<file path="config.mk">
export PLATFORM = ihp-sg13g2
export DESIGN_NAME = spm_stream_reader
export DESIGN_NICKNAME = d
export VERILOG_FILES = /design/src/rtl/spm_stream_reader.sv
export SDC_FILE = /design/constraint.sdc
export NUM_CORES = 1
export LEC_CHECK = 0
export CAP_MARGIN = 20
export CORE_MARGIN = 20
export CORE_UTILIZATION = 40
export DETAILED_ROUTE_END_ITERATION = 16
export DONT_BUFFER_PORTS = 1
export HOLD_SLACK_MARGIN = 0.08
export PLACE_DENSITY_LB_ADDON = 0.1
export SYNTH_ARGS = -nofsm -noshare
export SYNTH_HDL_FRONTEND = slang
export SYNTH_SLANG_ARGS = --single-unit
export TNS_END_PERCENT = 1
</file>
<file path="constraint.sdc">
create_clock -name clk -period 1.9 [get_ports clk]
set_input_delay 0.38 -clock clk [delete_from_list [all_inputs] [get_ports clk]]
set_output_delay 0.38 -clock clk [all_outputs]
set_load 0.05 [all_outputs]
</file>
<file path="src/rtl/spm_stream_reader.sv">
// Read-side DMA engine for the scratchpad: sweeps a contiguous word range on one
// SPM port and streams the words out on valid/ready through a 3-entry skid FIFO.
//
// state    | meaning
// ---------+-----------------------------------------------------------
// ST_IDLE  | waiting for start; FIFO empty, nothing in flight
// ST_RUN   | issuing reads while issue counter != 0 and buffer has room
// ST_DRAIN | all reads issued; waiting for the last beat to leave

module spm_stream_reader #(
    parameter int ADDR_W = 12,
    parameter int DATA_W = 32
) (
    input  logic              clk,
    input  logic              reset,
    input  logic              start,
    input  logic [ADDR_W-1:0] base_addr,
    input  logic [ADDR_W:0]   length,
    output logic              busy,
    output logic              done,
    output logic [ADDR_W-1:0] spm_addr,
    output logic              spm_we,
    output logic [DATA_W-1:0] spm_wdata,
    input  logic [DATA_W-1:0] spm_rdata,
    output logic              out_valid,
    output logic [DATA_W-1:0] out_data,
    output logic              out_last,
    input  logic              out_ready
);

    typedef enum logic [1:0] {
        ST_IDLE  = 2'd0,
        ST_RUN   = 2'd1,
        ST_DRAIN = 2'd2
    } state_t;

    state_t            state_q, state_d;
    logic [ADDR_W-1:0] ptr_q, ptr_d;
    logic [ADDR_W-1:0] addr_hold_q, addr_hold_d;
    logic [ADDR_W:0]   issue_cnt_q, issue_cnt_d;
    logic [ADDR_W:0]   beat_cnt_q, beat_cnt_d;
    logic              inflight_q, inflight_d;
    logic [DATA_W-1:0] fifo_q [3];
    logic [DATA_W-1:0] fifo_d [3];
    logic [1:0]        rd_q, rd_d;
    logic [1:0]        wr_q, wr_d;
    logic [1:0]        count_q, count_d;

    logic              issue;
    logic              push;
    logic              pop;
    logic              drain_done;
    logic [2:0]        occupancy;

    // Words buffered plus the one possibly on its way from the RAM must leave a
    // free slot, so a read issued now always has somewhere to land.
    always_comb begin
        occupancy  = {1'b0, count_q} + {2'b00, inflight_q};
        issue      = (state_q == ST_RUN) && (issue_cnt_q != '0) && (occupancy < 3'd3);
        push       = inflight_q;
        pop        = (count_q != 2'd0) && out_ready;
        drain_done = (state_q == ST_DRAIN) && (beat_cnt_q == '0) && !inflight_q;
    end

    always_comb begin
        state_d     = state_q;
        ptr_d       = ptr_q;
        issue_cnt_d = issue_cnt_q;
        beat_cnt_d  = beat_cnt_q;
        inflight_d  = issue;

        if (pop) begin
            beat_cnt_d = beat_cnt_q - 1'b1;
        end

        case (state_q)
            ST_IDLE: begin
                if (start) begin
                    ptr_d       = base_addr;
                    issue_cnt_d = length;
                    beat_cnt_d  = length;
                    state_d     = (length != '0) ? ST_RUN : ST_DRAIN;
                end
            end
            ST_RUN: begin
                if (issue) begin
                    ptr_d       = ptr_q + 1'b1;
                    issue_cnt_d = issue_cnt_q - 1'b1;
                end
                if (issue_cnt_d == '0) begin
                    state_d = ST_DRAIN;
                end
            end
            ST_DRAIN: begin
                if (drain_done) begin
                    state_d = ST_IDLE;
                end
            end
            default: begin
                state_d = ST_IDLE;
            end
        endcase
    end

    always_comb begin
        spm_addr    = issue ? ptr_q : addr_hold_q;
        addr_hold_d = spm_addr;
        spm_we      = 1'b0;
        spm_wdata   = '0;
        busy        = (state_q != ST_IDLE);
        done        = drain_done;
    end

    // Circular 3-entry FIFO; read data is only captured on the cycle after an issue.
    always_comb begin
        fifo_d  = fifo_q;
        wr_d    = wr_q;
        rd_d    = rd_q;
        count_d = count_q;

        if (push) begin
            fifo_d[wr_q] = spm_rdata;
            wr_d         = (wr_q == 2'd2) ? 2'd0 : wr_q + 2'd1;
        end
        if (pop) begin
            rd_d = (rd_q == 2'd2) ? 2'd0 : rd_q + 2'd1;
        end
        if (push && !pop) begin
            count_d = count_q + 2'd1;
        end else if (!push && pop) begin
            count_d = count_q - 2'd1;
        end
    end

    always_comb begin
        out_valid = (count_q != 2'd0);
        out_data  = fifo_q[rd_q];
        out_last  = out_valid && (beat_cnt_q == {{ADDR_W{1'b0}}, 1'b1});
    end

    always_ff @(posedge clk) begin
        if (reset) begin
            state_q     <= ST_IDLE;
            ptr_q       <= '0;
            addr_hold_q <= '0;
            issue_cnt_q <= '0;
            beat_cnt_q  <= '0;
            inflight_q  <= 1'b0;
            rd_q        <= 2'd0;
            wr_q        <= 2'd0;
            count_q     <= 2'd0;
            for (int i = 0; i < 3; i++) begin
                fifo_q[i] <= '0;
            end
        end else begin
            state_q     <= state_d;
            ptr_q       <= ptr_d;
            addr_hold_q <= addr_hold_d;
            issue_cnt_q <= issue_cnt_d;
            beat_cnt_q  <= beat_cnt_d;
            inflight_q  <= inflight_d;
            rd_q        <= rd_d;
            wr_q        <= wr_d;
            count_q     <= count_d;
            for (int i = 0; i < 3; i++) begin
                fifo_q[i] <= fifo_d[i];
            end
        end
    end

endmodule
</file>
==> flow_metrics.env, run 1 <==
export IMPL_violations="max-fanout violations"
export IMPL_fp_coreArea_sq_um=36830
export IMPL_drt_wl_total_um=32780
export IMPL_syn_inst=1028
export IMPL_setup_ws_ns=0.01848
export IMPL_required_ns=1.52
export IMPL_outcome="finished, violations left"
export IMPL_num_io_pins=142
export IMPL_dp_slack_ns=0.1191
export IMPL_min_period_ns=1.882
export IMPL_place_congestion=0.5206
export IMPL_worstHoldStart="reset"
export IMPL_clk_pin_slew_ns=0.03
export IMPL_die_h_um=235.4
export IMPL_critPathCaptureType="output port"
export IMPL_slew_viol_final=0
export IMPL_fmax_mhz=531.5
export IMPL_dominantRegCellSynth="dfrbpq_1"
export IMPL_grt_max_degree=133
export IMPL_vias=7092
export IMPL_final_nets=1328
export IMPL_whs_endpoint="issue_cnt_q[11]"
export IMPL_power_density_nw_per_um2=503.6
export IMPL_drive_above_1_share_pct=11.10
export IMPL_yosys_area_top_type="dfrbpq_1"
export IMPL_cp_max_fo=8
export IMPL_drv_fanout=1
export IMPL_taps=0
export IMPL_dp_hpwl_um=24010
export IMPL_hold_path_class="input pin to flip-flop"
export IMPL_hold_ws_ns=0.08012
export IMPL_ir_drop_mv=11.21
export IMPL_max_cap_viol_count=0
export IMPL_arrival_ns=1.50
export IMPL_hold_violations=0
export IMPL_grt_pass1_wl_um=50720
export IMPL_worst_pin_slew_ns=0.5679
export IMPL_finalSetupViolCount=0
export IMPL_synth_area_per_cell_sq_um=14.86
export IMPL_rr_startpoint="state_q[0]"
export IMPL_rows=50
export IMPL_synth_area_leaders="dfrbpq_1, nand2_1, a21oi_1, buf_1, o21ai_1"
export IMPL_grt_pass1_vias=7414
export IMPL_clk_latency_ns=0.37
export IMPL_yosys_register_bits=155
export IMPL_r2r_cells=8
export IMPL_tritoncts="built"
export IMPL_r2r_end="issue_cnt_q[8]"
export IMPL_clock_sinks=155
export IMPL_drt_iter0_drc=239
export IMPL_whs_path_depth=1
export IMPL_synth_common_cells="nand2_1, a21oi_1, dfrbpq_1"
export IMPL_start_util_pct=41.47
export IMPL_reg2reg_slack_ns=0.27
export IMPL_htree_levels=5
export IMPL_yosysSeqAreaShare_pct=49.72
export IMPL_p_leak_nw=1216
export IMPL_final_antenna_net_count=0
export IMPL_drt_pass1_iterations=4
export IMPL_grt_util_all_layers_pct=7.909
export IMPL_min_period_over_period_pct=99.03
export IMPL_synth_distinct_cells=34
export IMPL_grt_overflow=0
export IMPL_yosysMostFrequentCell="nand2_1"
export IMPL_slew_headroom_pct=77.35
export IMPL_area_growth_pct=22.87
export IMPL_clk_root_buffer_cell="buf_8"
export IMPL_rsz0062_at_grt="true"
export IMPL_drc=0
export IMPL_cts_buffers=49
export IMPL_cp_start_kind="flip-flop"
export IMPL_synth_area_sq_um=15270
export IMPL_finClkSkew_ns=0.005806
export IMPL_die_w_um=235.4
export IMPL_port_buffers=0
export IMPL_design_die_area_sq_um=55420
export IMPL_fill_cells=2205
export IMPL_antennaDiodeCount=0
export IMPL_clockBufferDepth=3
export IMPL_avgRoutedWirePerCell_um=25.81
export IMPL_yosys_warnings=1
export IMPL_antenna_found_initial=0
export IMPL_worstSetupPathType="flip-flop to output port"
export IMPL_via_per_inst=5.584
export IMPL_synth_top_area_share_pct=49.72
-- report_power, final --
group,internal (mW),switching [mW]
clock network,2.50,1.12
registers,4.68,0.112
logic,0.387,0.657
total,7.56,1.88
-- flip-flops by register name, indices dropped and copies added, names as in the netlist --
| name | flops |
|---|---|
| state_q | 2 |
| ptr_q | 12 |
| rd_q | 2 |
| fifo_q | 96 |
| count_q | 2 |
| wr_q | 2 |
| beat_cnt_q | 13 |
| issue_cnt_q | 13 |
| inflight_q | 1 |
| addr_hold_q | 12 |
-- layout by cell type, fill, tap and decap left out, types with 2 or more instances in the layout --
cell type	n
nand2_1	240
a21oi_1	163
tiehi	155
dfrbpq_1	143
o21ai_1	77
buf_8	70
buf_1	70
and2_1	57
nor2_1	35
tielo	33
nor3_1	25
inv_1	21
buf_2	17
nand2b_1	16
buf_16	16
a221oi_1	14
dfrbpq_2	12
a22oi_1	11
mux2_2	10
nor2b_1	10
nand3_1	9
xor2_1	8
nor4_1	7
and4_1	6
nand4_1	6
or2_1	5
nor4_2	5
or3_1	4
xnor2_1	4
nor2_2	3
a21o_1	3
nand3b_1	3
nor2b_2	2
nand2_2	2
and3_1	2
-- final cells by class --
cell class	instances	area (sq um)	share of cell area (%)
multi-input cells	730	6595	35.14
inverters	17	94.35	0.5028
clock inverters	5	27.22	0.1450
flip-flops and latches	155	7615	40.58
clock buffers	49	1504	8.015
tie cells	188	1364	7.271
repair buffers	126	1566	8.344
-- worst max-delay path by stage --
stage | from | end | slack, ns | cells past startpoint
global placement | count_q[0] | spm_addr[0] | 0.14 | 4
finish | issue_cnt_q[5] | spm_addr[10] | 0.02 | 6
CTS | count_q[0] | spm_addr[0] | -0.04 | 4
floorplan | inflight_q | spm_addr[0] | 0.29 | 7
detailed placement | count_q[0] | spm_addr[0] | 0.12 | 4
global route | issue_cnt_q[5] | spm_addr[10] | -0.1 | 6
-- critical path, cell delays in order, from the launching register on --
cell,delay [ns]
dfrbpq_1,0.20
nor4_2,0.16
and4_1,0.22
nand2b_2,0.15
buf_8,0.11
mux2_1,0.18
buf_8,0.10
-- per-stage QoR --
step | util (%) | cells | power, mW | cell area [sq um] | TNS (ns)
floorplan | - | 1214 | 5.569 | 16620 | 0
global placement | 46.16 | 1201 | 5.801 | 17000 | 0
detailed placement | 46.16 | 1201 | 5.801 | 17000 | 0
CTS | 50.60 | 1262 | 9.490 | 18640 | -0.06109
global route | 50.95 | 1270 | 9.799 | 18770 | -0.8011
finish | 50.95 | 1270 | 9.450 | 18770 | 0
-- routing by layer --
| metal | vias to the layer above | global-route usage [%] | routed length [um] | share of wire (%) |
|---|---|---|---|---|
| Metal1 | 3831 | - | - | - |
| Metal2 | 3170 | 18.03 | 16440 | 50 |
| Metal3 | 91 | 13.98 | 15960 | 49 |
| Metal4 | 0 | 0 | 386 | 1.2 |
| Metal5 | - | 0 | 0 | 0 |
-- kinds of logic (layout without fill, tap and decap cells) --
family	after synthesis	in the layout	share of synthesized area [%]
XOR/XNOR	12	12	1.140
multiplexers	11	11	1.307
flip-flops	155	155	49.72
AO/OA/AOI/OAI	268	268	16.62
buffers and inverters	141	197	7.306
AND/OR/NAND/NOR	439	439	23.82
other	2	188	0.09504
-- repair_timing --
| item | 4_1_cts | 5_1_grt |
|---|---|---|
| setup endpoints to repair | 36 | 34 |
| pin swaps | 6 | 5 |
| resized for setup | 23 | 16 |
| hold endpoints to repair | 0 | 1 |
| hold buffers | 0 | 1 |
| setup buffers | 7 | 7 |
Note: power is estimated with default switching activity, not from simulation.
==> run 2: changes to the inputs <==
- REMOVE_ABC_BUFFERS: unset -> 1
==> flow_metrics.env, run 2 (synthesis gave the netlist of run 1 again) <==
export IMPL_postCtsHoldBufs=0
export IMPL_design_power_total_mw=9.432
export IMPL_cp_common_cell="buf_2"
export IMPL_required_ns=1.52
export IMPL_drv_fanout=1
export IMPL_max_cap_viol_count=0
export IMPL_hold_path_class="input pin to flip-flop"
export IMPL_grt_max_degree=133
export IMPL_drive_above_1_share_pct=10.76
export IMPL_grt_util_all_layers_pct=7.743
export IMPL_clk_pin_slew_ns=0.03
export IMPL_clockBufferDepth=3
export IMPL_fp_coreArea_sq_um=36830
export IMPL_cp_max_fo=4
export IMPL_clock_sinks=155
export IMPL_rows=50
export IMPL_reg2reg_slack_ns=0.33
export IMPL_finClkSkew_ns=0.004774
export IMPL_slew_viol_final=0
export IMPL_grt_pass1_vias=7290
export IMPL_fmax_mhz=527.5
export IMPL_slowest_delay_ns=0.26
export IMPL_grt_overflow=0
export IMPL_avgRoutedWirePerCell_um=25.49
export IMPL_clk_root_buffer_cell="buf_8"
export IMPL_cts_buffers=49
export IMPL_regMostFlops="fifo_q"
export IMPL_worst_pin_slew_ns=0.5869
export IMPL_ir_drop_mv=15.01
export IMPL_slew_headroom_pct=76.60
export IMPL_final_nets=1331
export IMPL_arrival_ns=1.52
export IMPL_rsz0062_at_grt="true"
export IMPL_drt_iter0_drc=349
export IMPL_cpLargestDelayFamily="simple AND/OR/NAND/NOR gates"
export IMPL_critPathCaptureType="output port"
export IMPL_port_buffers=0
export IMPL_min_period_ns=1.896
export IMPL_grt_pass1_wl_um=49860
export IMPL_fill_cells=2195
export IMPL_clk_latency_ns=0.37
export IMPL_hold_violations=0
export IMPL_most_common_layout_cells="nand2_1, a21oi_1, tiehi, dfrbpq_1, buf_1"
export IMPL_antennaDiodeCount=0
export IMPL_largest_reg_flops=96
export IMPL_outcome="finished, violations left"
export IMPL_taps=0
export IMPL_tritoncts="built"
export IMPL_final_antenna_net_count=0
export IMPL_p_leak_nw=1226
export IMPL_top_regs="fifo_q (96), beat_cnt_q (13), issue_cnt_q (13)"
export IMPL_crit_path_cell_trace="nor4_2, and4_1, nand2b_2, buf_2, buf_2, mux2_2"
export IMPL_drt_pass1_iterations=4
export IMPL_cp_start_kind="flip-flop"
export IMPL_min_period_over_period_pct=99.78
export IMPL_area_growth_pct=21.73
export IMPL_crit_slowest_cell="mux2_2"
export IMPL_mostFrequentLayoutCell="nand2_1"
export IMPL_antenna_found_initial=0
export IMPL_start_util_pct=41.47
export IMPL_design_die_area_sq_um=55420
export IMPL_power_density_nw_per_um2=507.3
export IMPL_worstSetupPathType="flip-flop to output port"
export IMPL_wl_metal2_um=18070
export IMPL_finalSetupViolCount=0
export IMPL_via_per_inst=5.586
export IMPL_htree_levels=5
export IMPL_vias=7111
export IMPL_num_io_pins=142
export IMPL_drc=0
export IMPL_place_congestion=0.5273
export IMPL_die_w_um=235.4
export IMPL_hold_ws_ns=0.08678
export IMPL_violations="max-fanout violations"
export IMPL_dp_hpwl_um=24430
export IMPL_metal3RoutedLength_um=14030
export IMPL_drt_wl_total_um=32450
export IMPL_die_h_um=235.4
export IMPL_worst_path_buf_inv=2
export IMPL_metal4_length_um=353
run 2: cell count changes in the layout (fill, tap and decap cells not counted), sizes merged:
cell	change
dlygate4sd3	-1
buf	+4
run 2: area by class of cell:
class | count | area [sq um] | area share (%)
inverters | 17 | 96.16 | 0.5172
tie cells | 188 | 1364 | 7.339
multi-input cells | 730 | 6592 | 35.45
repair buffers | 129 | 1393 | 7.495
clock buffers | 49 | 1504 | 8.090
clock inverters | 5 | 27.22 | 0.1464
flip-flops and latches | 155 | 7615 | 40.96
run 2: path summary, 6_finish.rpt:
check	start	end	depth (start not counted)
min reg2reg	fifo_q[72]	fifo_q[72]	2
min	reset	ptr_q[5]	1
max	issue_cnt_q[5]	spm_addr[10]	6
max reg2reg	state_q[0]	issue_cnt_q[8]	7
run 2: timing repair:
action,CTS,global route
setup endpoints to repair,43,38
resized for setup,25,13
pin swaps,5,7
hold endpoints to repair,0,0
setup buffers,5,11
run 2: per-stage QoR:
step | cell area (sq um) | util, % | setup TNS, ns | std cells | setup WS, ns
final | 18590 | 50.48 | 0 | 1273 | 0.004167
after CTS | 18480 | 50.17 | -0.5269 | 1262 | -0.09683
after global routing | 18590 | 50.48 | -0.6009 | 1273 | -0.08989
after detailed placement | 16860 | 45.77 | 0 | 1203 | 0.1196
after floorplan | 15600 | - | -3.561 | 1090 | -0.2018
after global placement | 16860 | 45.77 | 0 | 1203 | 0.1375
run 2: where the power goes:
group | internal [mW] | switching, mW
logic | 0.361 | 0.658
clock network | 2.50 | 1.13
registers | 4.68 | 0.101
run 2: routing by layer:
metal   up-vias  share of wire, %  GRT usage [%]
Metal5        -                 0              0
Metal4        0               1.1              0
Metal3       85                43          12.36
Metal2     3186                56          19.35
Metal1     3840                 -              -
==> run 3: changes to the inputs <==
- CORE_UTILIZATION: 40 -> 36
==> flow_metrics.env, run 3 (synthesis gave the netlist of run 1 again) <==
export IMPL_cp_start_kind="flip-flop"
export IMPL_drt_pass1_iterations=4
export IMPL_critPathCaptureType="output port"
export IMPL_drv_fanout=1
export IMPL_hold_violations=0
export IMPL_place_area_sq_um=16930
export IMPL_required_ns=1.52
export IMPL_mostFrequentLayoutCell="nand2_1"
export IMPL_cts_buffers=49
export IMPL_top_regs="fifo_q (96), beat_cnt_q (13), issue_cnt_q (13)"
export IMPL_p_leak_nw=1459
export IMPL_htree_levels=5
export IMPL_clock_sinks=155
export IMPL_area_growth_pct=25.94
export IMPL_dp_slack_ns=0.1037
export IMPL_clk_pin_slew_ns=0.03
export IMPL_taps=0
export IMPL_most_common_layout_cells="nand2_1, a21oi_1, tiehi, dfrbpq_1, buf_1"
export IMPL_die_w_um=246.0
export IMPL_finalSetupViolCount=5
export IMPL_drt_iter0_drc=313
export IMPL_final_nets=1372
export IMPL_place_inst=1205
export IMPL_worst_pin_slew_ns=0.5883
export IMPL_regMostFlops="fifo_q"
export IMPL_place_congestion=0.5414
export IMPL_drt_wl_total_um=33480
export IMPL_clk_root_buffer_cell="buf_8"
export IMPL_slew_headroom_pct=76.54
export IMPL_worstSetupPathType="flip-flop to output port"
export IMPL_arrival_ns=1.53
export IMPL_cp_max_fo=7
export IMPL_grt_util_all_layers_pct=7.277
export IMPL_metal4_length_um=322
export IMPL_max_cap_viol_count=0
export IMPL_tritoncts="built"
export IMPL_final_antenna_net_count=0
export IMPL_clk_latency_ns=0.38
export IMPL_grt_max_degree=133
export IMPL_port_buffers=0
export IMPL_grt_overflow=0
export IMPL_grt_pass1_wl_um=51390
export IMPL_clockBufferDepth=3
export IMPL_power_density_nw_per_um2=493.9
export IMPL_top_layer="Metal4"
export IMPL_antennaDiodeCount=0
export IMPL_wl_metal2_um=18680
export IMPL_ir_drop_mv=4.025
export IMPL_antenna_found_initial=0
export IMPL_violations="max-fanout violations, negative setup slack"
export IMPL_outcome="finished, violations left"
export IMPL_fp_coreArea_sq_um=41160
export IMPL_die_h_um=246.0
export IMPL_hold_path_class="input pin to flip-flop"
export IMPL_dp_hpwl_um=24400
export IMPL_postLayoutCoreUtil_pct=46.74
export IMPL_fmax_mhz=522.9
export IMPL_setup_tns_ns=-0.03071
export IMPL_stdcell_area_sq_um=19240
export IMPL_metal3RoutedLength_um=14480
export IMPL_drc=0
export IMPL_rows=53
export IMPL_largest_reg_flops=96
export IMPL_rsz0062_at_grt="true"
export IMPL_min_period_over_period_pct=100.7
export IMPL_min_period_ns=1.913
export IMPL_num_io_pins=142
export IMPL_avgRoutedWirePerCell_um=25.48
export IMPL_fin_cells=1314
export IMPL_setup_ws_ns=-0.01252
export IMPL_start_util_pct=37.11
export IMPL_via_per_inst=5.522
export IMPL_design_die_area_sq_um=60500
export IMPL_drive_above_1_share_pct=11.19
export IMPL_grt_pass1_vias=7414
export IMPL_finClkSkew_ns=0.01788
export IMPL_vias=7256
export IMPL_reg2reg_slack_ns=0.01
export IMPL_slew_viol_final=0
==> run 3: through the flow <==
stage	total power [mW]	hold WS, ns
global route	9.850	0.08041
finish	9.501	0.08942
global placement	5.784	0.2857
detailed placement	5.779	0.2900
floorplan	5.459	0.2701
CTS	9.484	0.08006
==> run 3: report_power, final <==
| group | total, mW | internal [mW] | switching, mW |
|---|---|---|---|
| logic | 1.06 | 0.399 | 0.665 |
| clock network | 3.66 | 2.50 | 1.15 |
| registers | 4.78 | 4.68 | 0.104 |
| total | 9.50 | 7.58 | 1.92 |
==> run 3: cell type report <==
type | count | area [sq um]
tie cells | 188 | 1364
clock buffers | 49 | 1504
multi-input cells | 730 | 6586
inverters | 17 | 94.35
repair buffers | 170 | 2041
flip-flops and latches | 155 | 7619
clock inverters | 5 | 27.22
fillers | 2542 | 21920
==> run 3: routing by layer <==
| layer | vias up | track usage [%] |
|---|---|---|
| Metal1 | 3917 | - |
| Metal2 | 3281 | 18.50 |
| Metal3 | 58 | 11.36 |
| Metal4 | 0 | 0 |
| Metal5 | - | 0 |
==> run 3: worst paths after layout <==
path                   startpoint             end  cells after the start
setup reg to reg       count_q[0]  issue_cnt_q[8]                     17
hold / removal              reset        ptr_q[6]                      1
hold reg to reg        fifo_q[60]      fifo_q[60]                      2
setup / recovery  issue_cnt_q[11]     spm_addr[0]                      5
==> run 3: repair_timing <==
item                                    CTS  global route
endpoints found under the hold margin     4            47
pin swaps                                 8            16
resized for setup                        27            20
hold buffers                              3            25
endpoints found under the setup margin   43            66
setup buffers                            13            15
==> run 3: critical path, cell delays in order, from the launching register on <==
cell and delay, ns:
dfrbpq_2 0.20, nor4_2 0.21, and4_1 0.21, nand2b_2 0.15
buf_8 0.11, o21ai_1 0.28
